--- src/rtl/reg_file_sb_if.sv ---
// rtl/reg_file_sb_if.sv - writeback, decode read/issue and debug signals of reg_file_sb
interface reg_file_sb_if #(
    parameter int NREG = 8,
    parameter int DW   = 8
);
    logic [DW-1:0]   WB_mux_out;
    logic            writeRegWB_path;
    logic [2:0]      write_reg_num;
    logic [2:0]      rs_num;
    logic [2:0]      rt_num;
    logic [DW-1:0]   rs_data;
    logic [DW-1:0]   rt_data;
    logic            issue_valid;
    logic            issue_rs_used;
    logic            issue_rt_used;
    logic            issue_wr;
    logic [2:0]      issue_rd;
    logic            stall;
    logic [2:0]      dbg_sel;
    logic [DW-1:0]   dbg_data;
    logic [NREG-1:0] busy;

    modport slave (
        input  WB_mux_out, writeRegWB_path, write_reg_num, rs_num, rt_num,
               issue_valid, issue_rs_used, issue_rt_used, issue_wr, issue_rd, dbg_sel,
        output rs_data, rt_data, stall, dbg_data, busy
    );

    modport master (
        output WB_mux_out, writeRegWB_path, write_reg_num, rs_num, rt_num,
               issue_valid, issue_rs_used, issue_rt_used, issue_wr, issue_rd, dbg_sel,
        input  rs_data, rt_data, stall, dbg_data, busy
    );
endinterface

--- src/rtl/reg_file_sb.sv ---
// rtl/reg_file_sb.sv - 8x8 register file with writeback bypass and outstanding-write scoreboard
module reg_file_sb #(
    parameter int NREG  = 8,
    parameter int DW    = 8,
    parameter int CNT_W = 2
) (
    input  logic         clk,
    input  logic         reset,
    reg_file_sb_if.slave bus
);
    localparam logic [CNT_W-1:0] CMAX = '1;

    logic [DW-1:0]    regs_q [NREG];
    logic [CNT_W-1:0] cnt_q  [NREG];
    logic [CNT_W-1:0] cnt_d  [NREG];
    logic [DW-1:0]    dbg_q;
    logic [NREG-1:0]  wb_hit;
    logic [NREG-1:0]  pend;
    logic [NREG-1:0]  full;
    logic [NREG-1:0]  inc;
    logic [NREG-1:0]  dec;
    logic [NREG-1:0]  busy;
    logic             stall;

    // A lone in-flight write retiring this cycle is covered by the bypass,
    // and a retiring write frees a counter slot for a new issue.
    always_comb begin
        for (int r = 0; r < NREG; r++) begin
            wb_hit[r] = bus.writeRegWB_path && (bus.write_reg_num == 3'(r));
            pend[r]   = (cnt_q[r] > CNT_W'(1)) || ((cnt_q[r] == CNT_W'(1)) && !wb_hit[r]);
            full[r]   = (cnt_q[r] == CMAX) && !wb_hit[r];
            busy[r]   = (cnt_q[r] != '0);
        end
    end

    always_comb begin
        stall = bus.issue_valid &&
                ((bus.issue_rs_used && pend[bus.rs_num]) ||
                 (bus.issue_rt_used && pend[bus.rt_num]) ||
                 (bus.issue_wr      && full[bus.issue_rd]));
    end

    // Writes to an untracked register (count 0) never decrement.
    always_comb begin
        for (int r = 0; r < NREG; r++) begin
            inc[r]   = bus.issue_valid && bus.issue_wr && !stall && (bus.issue_rd == 3'(r));
            dec[r]   = wb_hit[r] && (cnt_q[r] != '0);
            cnt_d[r] = cnt_q[r];
            if (inc[r] && !dec[r]) begin
                cnt_d[r] = cnt_q[r] + CNT_W'(1);
            end else if (dec[r] && !inc[r]) begin
                cnt_d[r] = cnt_q[r] - CNT_W'(1);
            end
        end
    end

    always_ff @(posedge clk) begin
        if (reset) begin
            for (int r = 0; r < NREG; r++) begin
                regs_q[r] <= '0;
                cnt_q[r]  <= '0;
            end
            dbg_q <= '0;
        end else begin
            dbg_q <= regs_q[bus.dbg_sel];
            if (bus.writeRegWB_path) begin
                regs_q[bus.write_reg_num] <= bus.WB_mux_out;
            end
            for (int r = 0; r < NREG; r++) begin
                cnt_q[r] <= cnt_d[r];
            end
        end
    end

    assign bus.rs_data  = (bus.writeRegWB_path && (bus.write_reg_num == bus.rs_num)) ?
                          bus.WB_mux_out : regs_q[bus.rs_num];
    assign bus.rt_data  = (bus.writeRegWB_path && (bus.write_reg_num == bus.rt_num)) ?
                          bus.WB_mux_out : regs_q[bus.rt_num];
    assign bus.stall    = stall;
    assign bus.dbg_data = dbg_q;
    assign bus.busy     = busy;
endmodule
--- src/flat_wrapper.sv ---
// flat-port wrapper written by rule: the top's interface ports become plain ports
module reg_file_sb_flat 
#(
    parameter int NREG  = 8,
    parameter int DW    = 8,
    parameter int CNT_W = 2
)
  (clk, reset, bus_WB_mux_out, bus_writeRegWB_path, bus_write_reg_num, bus_rs_num, bus_rt_num, bus_issue_valid, bus_issue_rs_used, bus_issue_rt_used, bus_issue_wr, bus_issue_rd, bus_dbg_sel, bus_rs_data, bus_rt_data, bus_stall, bus_dbg_data, bus_busy);
  reg_file_sb_if #(.NREG(NREG), .DW(DW)) bus_i ();
  input  logic clk;
  input  logic reset;
  input wire logic [$bits(bus_i.WB_mux_out)-1:0] bus_WB_mux_out;
  input wire logic [$bits(bus_i.writeRegWB_path)-1:0] bus_writeRegWB_path;
  input wire logic [$bits(bus_i.write_reg_num)-1:0] bus_write_reg_num;
  input wire logic [$bits(bus_i.rs_num)-1:0] bus_rs_num;
  input wire logic [$bits(bus_i.rt_num)-1:0] bus_rt_num;
  input wire logic [$bits(bus_i.issue_valid)-1:0] bus_issue_valid;
  input wire logic [$bits(bus_i.issue_rs_used)-1:0] bus_issue_rs_used;
  input wire logic [$bits(bus_i.issue_rt_used)-1:0] bus_issue_rt_used;
  input wire logic [$bits(bus_i.issue_wr)-1:0] bus_issue_wr;
  input wire logic [$bits(bus_i.issue_rd)-1:0] bus_issue_rd;
  input wire logic [$bits(bus_i.dbg_sel)-1:0] bus_dbg_sel;
  output wire logic [$bits(bus_i.rs_data)-1:0] bus_rs_data;
  output wire logic [$bits(bus_i.rt_data)-1:0] bus_rt_data;
  output wire logic [$bits(bus_i.stall)-1:0] bus_stall;
  output wire logic [$bits(bus_i.dbg_data)-1:0] bus_dbg_data;
  output wire logic [$bits(bus_i.busy)-1:0] bus_busy;
  assign bus_i.WB_mux_out = bus_WB_mux_out;
  assign bus_i.writeRegWB_path = bus_writeRegWB_path;
  assign bus_i.write_reg_num = bus_write_reg_num;
  assign bus_i.rs_num = bus_rs_num;
  assign bus_i.rt_num = bus_rt_num;
  assign bus_i.issue_valid = bus_issue_valid;
  assign bus_i.issue_rs_used = bus_issue_rs_used;
  assign bus_i.issue_rt_used = bus_issue_rt_used;
  assign bus_i.issue_wr = bus_issue_wr;
  assign bus_i.issue_rd = bus_issue_rd;
  assign bus_i.dbg_sel = bus_dbg_sel;
  assign bus_rs_data = bus_i.rs_data;
  assign bus_rt_data = bus_i.rt_data;
  assign bus_stall = bus_i.stall;
  assign bus_dbg_data = bus_i.dbg_data;
  assign bus_busy = bus_i.busy;
  reg_file_sb #(.NREG(NREG), .DW(DW), .CNT_W(CNT_W)) u_core (.clk(clk), .reset(reset), .bus(bus_i));
endmodule
--- config.mk ---
export PLATFORM = ihp-sg13g2
export DESIGN_NAME = reg_file_sb_flat
export DESIGN_NICKNAME = d
export VERILOG_FILES = /design/src/rtl/reg_file_sb_if.sv /design/src/rtl/reg_file_sb.sv /design/src/flat_wrapper.sv
export SDC_FILE = /design/constraint.sdc
export NUM_CORES = 1
export LEC_CHECK = 0
export BUFFER_PORTS_ARGS = -buffer_cell sg13g2_buf_2
export CAP_MARGIN = 20
export CORE_ASPECT_RATIO = 1.1
export CORE_MARGIN = 20
export CORE_UTILIZATION = 39
export DETAILED_ROUTE_END_ITERATION = 10
export GPL_ROUTABILITY_DRIVEN = 0
export SLEW_MARGIN = 5
export SYNTH_ARGS = -nofsm -noshare
export SYNTH_HDL_FRONTEND = slang
export SYNTH_SLANG_ARGS = --single-unit
--- constraint.sdc ---
create_clock -name clk -period 2 [get_ports clk]
set_input_delay 0 -clock clk [delete_from_list [all_inputs] [get_ports clk]]
set_output_delay 0 -clock clk [all_outputs]
set_load 0.1 [all_outputs]
---- Yosys cells after proc, flatten, opt, wreduce, memory -nomap -nowiden ----
Memory sizes are Yosys's and may differ from the RTL's. A register that Yosys moved wholly into a read port is not among the register bits.
Cells that the tools add are included.
cells by class
  $add $sub $neg .......................... 16
  order comparisons ....................... 11
  equality and inequality tests ........... 32
  mux-type cells .......................... 41
  bitwise logic cells ..................... 8
  reductions and logical operators ........ 110
operators by type and width
  cell                   number
  $logic_and A1 B1 Y1    64
  $mux W2                24
  $logic_not A1 Y1       25
  $eq A3 B3 Y1 const B   8
  $mux W8                3
  $add A2 B1 Y2 const B  8
  $eq A2 B1 Y1 const B   8
  $eq A2 B2 Y1 const B   8
  $gt A2 B1 Y1 const B   8
  $reduce_bool A2 Y1     8
  $sub A2 B1 Y2 const B  8
  $eq A3 B2 Y1 const B   4
  $lt A3 B4 Y1 const B   3
  $logic_or A1 B1 Y1     10
  $mux W1                10
  $bmux W1 S3            3
  $or A1 B1 Y1           8
  $reduce_or A8 Y1       1
  $eq A3 B1 Y1 const B   2
  $eq A3 B3 Y1           2
  $logic_not A3 Y1       2
  $mux W3                1
storage, ports and cells
  flip-flop bits (word level) ............. 0
  RAM bits ................................ 80
  output and inout bits ................... 33
  logic and storage cells ................. 220
  memories ................................ 2
memories
  memory         words  bits a word  read ports  clocked after Yosys merged registers in  wr ports  line               RTL
  u_core.regs_q  8      8            3           1                                        8         reg_file_sb.sv:13  logic [DW-1:0] regs_q [NREG];
  u_core.cnt_q   8      2            8           0                                        8         reg_file_sb.sv:14  logic [CNT_W-1:0] cnt_q [NREG];

---- Longest topological paths before layout ----
Gate-level depths: netlist of the first run.
  word-level depth ........................ 19
  gate-level depth with buffers ........... 11
  mapped depth without buffers ............ 8

---- Worst setup path before layout of the first run ----
OpenSTA, ideal clock, no wires.
  path kind ............................... input to output
  start point ............................. in bus_rs_num[2]
  end point ............................... out bus_rs_data[5]
  arrival ................................. 1600 ps
  data required time ...................... 2000 ps
  path slack .............................. 400 ps
  cell stages on the path ................. 7
  cell sequence ........................... buf_1 buf_1 buf_2 mux4_1 and2_1 a21oi_1 a21oi_1
on the way
  longest elaborated chain between the ends .. 3
  elaborated cells between the ends (all ways) .. 4
RTL lines
  element                                                line                RTL
  start, declared                                        flat_wrapper.sv:15  input wire logic [$bits(bus_i.rs_num)-1:0] bus_rs_num;
  branches (longest 2 deep; another with $mem_v2 Z8 W8)  --
  $mux W8 *                                              reg_file_sb.sv:75   assign bus.rs_data = (bus.writeRegWB_path && (bus.write_reg_num == bus.rs_num)) ?
  end, declared                                          flat_wrapper.sv:23  output wire logic [$bits(bus_i.rs_data)-1:0] bus_rs_data;
Every way passes the cells marked *.

==> summary.md, run 1 <==
| Metric | Value |
|---|---|
| Status | `finished, violations left` |
| Failing checks | `fanout limit` |
| Worst r2r src | `u_core.cnt_q[0][8]$_SDFFE_PP0P_` |
| RSZ-0062 raised after global routing | `false` |
| Worst EP arrival | `1790 ps` |
| Ports | `63` |
| CTS Buf Count | `17` |
| IO Port Bufs | `62` |
| Core Area | `27000 um^2` |
| N_diodes | `0` |
| Post-synth cell types | `33` |
| Via density | `6.05` |
| F_max | `559 MHz` |
| Synth top area cells | `dfrbpq_1, mux4_1, nand2_1, a21oi_1, buf_1` |
| Max FO, Critical Path | `7` |
| Final TNS setup | `0 ps` |
| Chip Height | `215 um` |
| CP Launch Point | `u_core.cnt_q[0][8]$_SDFFE_PP0P_` |
| Worst Path Required | `2000 ps` |
| Hold Path Class | `input port to flop` |
| Clock buffer depth | `2` |
| Clock Latency Late Sink | `290 ps` |
| Die Area | `43000 um^2` |
| Max-fanout violation count | `1` |
| Final wirelength | `23700 um` |
| Final setup vio count | `0` |
| Post-route ant nets | `0` |
| Flops & latches, synth | `88` |
| Leakage Power | `0.925 uW` |
| Ys flop type | `dfrbpq_1` |
| Mapped Area | `10900 um^2` |
| Num Clock Sinks | `88` |
| Initial antenna violation count | `0` |
| CTS tree | `done` |
| Syn Inst Count | `678` |
| Final Hold Viols | `0` |
| Setup CP Type | `flop to output pin` |
| Number of global-route vias before repair | `5375` |
| Slew Limit Fails | `0` |
| Power per cell area | `365 nW/um^2` |
| Non-filler cells, final | `870` |
| Total power | `4760 uW` |
| Hold_ws | `36.6 ps` |
| Post-layout minimum cycle time | `1790 ps` |
| Most frequent cell after synthesis | `nand2_1` |
| Largest net degree at the start of global routing | `17` |
| Initial core utilization | `40.4%` |
| Commonest cells in the netlist | `nand2_1, a21oi_1, dfrbpq_1` |
| Post-CTS Hold Fix Bufs | `11` |
| Worst setup EP type | `output pin` |
| CP startpoint kind | `flop` |
| Synth warnings | `1` |
| Post-CTS setup buffers | `0` |
| Top cell type's share of synthesized area | `39.5%` |
| CTS clock-pin slew for the worst setup and hold paths | `30 ps` |
| Worst slew pin tran | `502 ps` |
| First-pass GRT wire length | `36300 um` |
| Fillers | `1641` |
| N_taps | `0` |
| Peak VDD IR | `6.09 mV` |
| Clk_skew | `3.05 ps` |
| Detailed Routing Iterations Pass 1 | `4` |
| Dpl ws | `268 ps` |
| DR DRC count | `0` |
| Initial DRC count | `288` |
| Final nets | `894` |
| Vias | `5266` |
| Slew margin rel. | `80.0%` |
| Hpwl dp | `18800 um` |
| Period utilization | `89.4%` |
| Layout area overhead | `19.4%` |
| H-tree Lvls | `4` |
| Root buffer cell | `buf_8` |
| Die W | `199 um` |
| Placed cell count | `834` |
| Row cnt | `45` |
| Seq/Total Area, Yosys | `39.5%` |
| Hold_sp | `bus_issue_rd[2]` |
| Tot GR Track Use | `7.49%` |
| Post-route setup slack | `212 ps` |
| WL/cell | `27.3 um` |
| Yosys top cell by area | `dfrbpq_1` |
| Avg Inst Size Synth | `16.1 um^2` |
| Share of layout cells above drive strength 1 | `10.8%` |
| Post-CTS Resized | `0` |
| Overflow after GRT | `0` |
| Max-Cap Viols | `0` |
[cells in the final DEF (no fill, tap or decap)]
| cell type | Yosys | routed |
|---|---|---|
| a21oi_1 | 115 | 115 |
| a221oi_1 | 4 | 4 |
| a22oi_1 | 4 | 4 |
| and2_1 | 12 | 12 |
| and4_1 | 1 | 1 |
| buf_1 | 56 | 70 |
| buf_16 | 1 | 16 |
| buf_2 | 4 | 64 |
| buf_8 | 3 | 1 |
| dfrbpq_1 | 88 | 88 |
| dlygate4sd3_1 | 0 | 11 |
| inv_1 | 14 | 22 |
| mux4_1 | 48 | 48 |
| nand2_1 | 146 | 146 |
| nand2_2 | 1 | 1 |
| nand2b_1 | 21 | 21 |
| nand2b_2 | 1 | 1 |
| nand3_1 | 8 | 8 |
| nand3b_1 | 2 | 2 |
| nand4_1 | 6 | 6 |
| nor2_1 | 46 | 46 |
| nor2_2 | 1 | 1 |
| nor2b_1 | 14 | 14 |
| nor3_1 | 8 | 8 |
| nor3_2 | 2 | 2 |
| nor4_2 | 8 | 8 |
| o21ai_1 | 33 | 33 |
| or2_1 | 11 | 11 |
| or3_1 | 2 | 2 |
| or4_1 | 2 | 2 |
| tiehi | 1 | 88 |
| xnor2_1 | 13 | 13 |
| xor2_1 | 1 | 1 |
[layer usage]
layer | GRT usage (%) | vias up | wire [um]
Metal5 | 0 | - | 0
Metal4 | 0.0419 | 0 | 968
Metal1 | - | 2756 | -
Metal2 | 18.7 | 2374 | 12300
Metal3 | 12.0 | 136 | 10500
[power by group]
part,total [uW],switching [uW],internal (uW)
clock network,1790,577,1210
registers,2440,18.1,2420
logic,531,317,215
total,4760,911,3850
[final cells by class]
| cell class | instances | area, um^2 | area share [%] |
|---|---|---|---|
| inverter | 14 | 76.2 | 0.585 |
| tie | 88 | 639 | 4.90 |
| clock buffer | 17 | 749 | 5.75 |
| timing repair buffer | 145 | 1270 | 9.73 |
| sequential | 88 | 4310 | 33.1 |
| clock inverter | 8 | 43.5 | 0.334 |
| multi-input combinational | 510 | 5940 | 45.6 |
[final timing paths]
kind,slack [ps],depth (start not counted),to
max,210,8,bus_stall
min,40,5,u_core.cnt_q[0][13]$_SDFFE_PP0P_
max reg2reg,500,8,u_core.cnt_q[0][2]$_SDFFE_PP0P_
min reg2reg,320,2,u_core.regs_q[1][6]$_SDFFCE_PN0P_
[per-stage QoR]
stage	cell area, um^2	util [%]
floorplan	11500	-
global placement	12100	44.6
detailed placement	12100	44.6
CTS	13000	48.2
global route	13000	48.2
finish	13000	48.2
[cells by family after synthesis]
| group | after synthesis | share of synthesized area [%] |
|---|---|---|
| XOR/XNOR | 14 | 1.86 |
| other | 1 | 0.0665 |
| flip-flops | 88 | 39.5 |
| multiplexers | 48 | 16.8 |
| buffers and inverters | 79 | 5.95 |
| AND/OR/NAND/NOR | 292 | 22.6 |
| AO/OA/AOI/OAI | 156 | 13.2 |
[state kept, by name (all words and copies together), names as in the netlist]
name and count:
u_core.regs_q 64, u_core.cnt_q 16, u_core.bus.dbg_data 8
[critical path, stage by stage (launching register included)]
cell and delay [ps]:
dfrbpq_1 210, o21ai_1 160, a22oi_1 130, a22oi_1 110, nor3_2 330, buf_1 200, nor3_1 70, nor2b_1 70
buf_2 220
(Power assumes the default switching activity.)
==> run 2, diff against run 1 <==
==> constraint.sdc (replaced) <==
create_clock -name clk -period 2 [get_ports clk]
set_input_delay 0.2 -clock clk [delete_from_list [all_inputs] [get_ports clk]]
set_output_delay 0.2 -clock clk [all_outputs]
set_load 0.1 [all_outputs]
==> summary.md, run 2 (synthesis gave the netlist of run 1 again) <==
| Metric | Value |
|---|---|
| IO Port Bufs | `62 (unchanged)` |
| CTS tree | `done` |
| N_taps | `0 (unchanged)` |
| Fillers | `1613 (-1.7%)` |
| CP startpoint kind | `input port` |
| Row cnt | `45 (unchanged)` |
| Layout area overhead | `20.5%` |
| Worst setup EP type | `output pin` |
| Post-route ant nets | `0 (unchanged)` |
| Commonest non-fill, non-tap cell in the layout | `nand2_1` |
| Post-layout minimum cycle time | `1840 ps (+55.7 ps)` |
| Worst Reg-to-Reg Cells | `8 (unchanged)` |
| Via density | `6.13 (+1.3%)` |
| Final Hold Viols | `0 (unchanged)` |
| Core Area | `27000 um^2 (unchanged)` |
| Setup CP Type | `input port to output pin` |
| Initial antenna violation count | `0 (unchanged)` |
| FF+latch area | `4310 um^2 (unchanged)` |
| Root buffer cell | `buf_8` |
| Max FFs per register | `64 (unchanged)` |
| H-tree Lvls | `4 (unchanged)` |
| Die W | `199 um (unchanged)` |
| Final nets | `886 (-0.89%)` |
| Period utilization | `92.2% (+2.8 points)` |
| Final setup vio count | `0 (unchanged)` |
| Worst Path Required | `1800 ps (-200 ps)` |
| Clock Latency Late Sink | `300 ps (about the same)` |
| N_diodes | `0 (unchanged)` |
| Num Clock Sinks | `88 (unchanged)` |
| F_max | `542 MHz (-3.0%)` |
| Final TNS setup | `0 ps (unchanged)` |
| Share of layout cells above drive strength 1 | `11.3% (+0.45 points)` |
| Largest net degree at the start of global routing | `17 (unchanged)` |
| Final wirelength | `24500 um (+3.4%)` |
| Number of global-route vias before repair | `5301 (-1.4%)` |
| Chip Height | `215 um (unchanged)` |
| Max-Cap Viols | `0 (unchanged)` |
| WL/cell | `28.5 um (+4.3%)` |
| Overflow after GRT | `0 (unchanged)` |
| Tot GR Track Use | `7.74% (+0.25 points)` |
| CTS Buf Count | `17 (unchanged)` |
| Worst path cell trace | `buf_2, buf_1, nand4_1, a21oi_1, a221oi_1, nor4_2, nor2_2, nor3_1, nor2b_1, buf_16` |
| CTS clock-pin slew for the worst setup and hold paths | `30 ps (about the same)` |
| First-pass GRT wire length | `37400 um (+2.8%)` |
| Worst EP arrival | `1640 ps (-150 ps)` |
| Detailed Routing Iterations Pass 1 | `5 (+1)` |
| Post-CTS Resized | `0 (unchanged)` |
| Slew Limit Fails | `0 (unchanged)` |
| Max-fanout violation count | `1 (unchanged)` |
| Slowest stage delay, CP | `240 ps (-90 ps)` |
| Crit-path slowest cell | `nand4_1` |
| RSZ-0062 raised after global routing | `false` |
| Non-filler cells, final | `862 (-0.92%)` |
| Worst slew pin tran | `579 ps (+76.9 ps)` |
| Placed cell count | `835 (+0.12%)` |
| Slew margin rel. | `76.9% (-3.1 points)` |
| Hpwl dp | `19100 um (+1.7%)` |
| Multi-input logic area | `5940 um^2 (unchanged)` |
| Vias | `5283 (+0.32%)` |
| Max FO, Critical Path | `8 (+1)` |
| Most frequent cells in the layout | `nand2_1, a21oi_1, dfrbpq_1, tiehi, buf_1` |
| Failing checks | `fanout limit` |
| Clock buffer depth | `2 (unchanged)` |
| Ports | `63 (unchanged)` |
| Hold Path Class | `input port to flop` |
| Leakage Power | `0.924 uW (-0.10%)` |
| Peak VDD IR | `2.21 mV (-64%)` |
| Status | `finished, violations left` |
| Initial DRC count | `321 (+11%)` |
| Initial core utilization | `40.4% (unchanged)` |
| Total power | `4790 uW (+0.76%)` |
| DR DRC count | `0 (unchanged)` |
| Clk_skew | `3.67 ps (+0.621 ps)` |
| Die Area | `43000 um^2 (unchanged)` |
| Hold depth | `3 (-2)` |
| Largest reg by FF count | `u_core.regs_q` |
| Post-CTS Hold Fix Bufs | `0 (-11)` |
| Power per cell area | `365 nW/um^2 (about the same)` |
## run 2: cell types whose count changed in the layout (fill, tap and decap cells not counted), sizes merged
cell,before,now
buf,151,154
dlygate4sd3,11,0
## run 2: per-stage QoR
stage | hold WS [ps] | setup slack [ps] | utilization [%] | area, um^2
finish | 106 | 156 | 48.6 | 13100
global route | 83.7 | 21.6 | 48.6 | 13100
CTS | 79.2 | 131 | 48.6 | 13100
detailed placement | 318 | 143 | 45.6 | 12300
global placement | 312 | 155 | 45.6 | 12300
floorplan | 297 | 0.438 | - | 11500
## run 2: path summary, 6_finish.rpt
path / from / endpoint / slack, ps
worst min register to register: u_core.regs_q[5][7]$_SDFFCE_PN0P_ / u_core.regs_q[5][7]$_SDFFCE_PN0P_ / 330
worst max register to register: u_core.cnt_q[0][6]$_SDFFE_PP0P_ / u_core.cnt_q[0][12]$_SDFFE_PP0P_ / 500
worst max-delay path: bus_write_reg_num[2] / bus_stall / 160
worst min-delay path: bus_WB_mux_out[4] / u_core.regs_q[1][4]$_SDFFCE_PN0P_ / 110
## run 2: area by class of cell
| cell class | count | area share (%) |
|---|---|---|
| inverter | 14 | 0.580 |
| multi-input combinational | 510 | 45.2 |
| clock inverter | 8 | 0.331 |
| clock buffer | 17 | 5.70 |
| tie | 88 | 4.86 |
| sequential | 88 | 32.8 |
| timing repair buffer | 137 | 10.5 |
## run 2: critical path: cells and delay by family
kind | cells | cell delay [ps]
and+or+nand+nor | 5 | 810
buffers and inverters | 3 | 320
AOI/OAI and AO/OA | 2 | 310
## run 2: where the power goes
group	switching (uW)	internal, uW
sequential	18.8	2420
combinational	322	236
clock	585	1210
total	926	3870
## run 2: timing repair
| action | in CTS | in global routing |
|---|---|---|
| hold endpoints to repair | 0 | 0 |
| setup endpoints to repair | 0 | 1 |
| setup buffers | 0 | 2 |
## run 2: per-layer routing
layer | wire length [um] | share of wire (%) | vias to the layer above | track usage [%]
Metal2 | 13000 | 53 | 2409 | 20.0
Metal3 | 10700 | 44 | 120 | 11.9
Metal5 | 11 | 0.045 | - | 0
Metal1 | - | - | 2752 | -
Metal4 | 845 | 3.4 | 2 | 0.0105
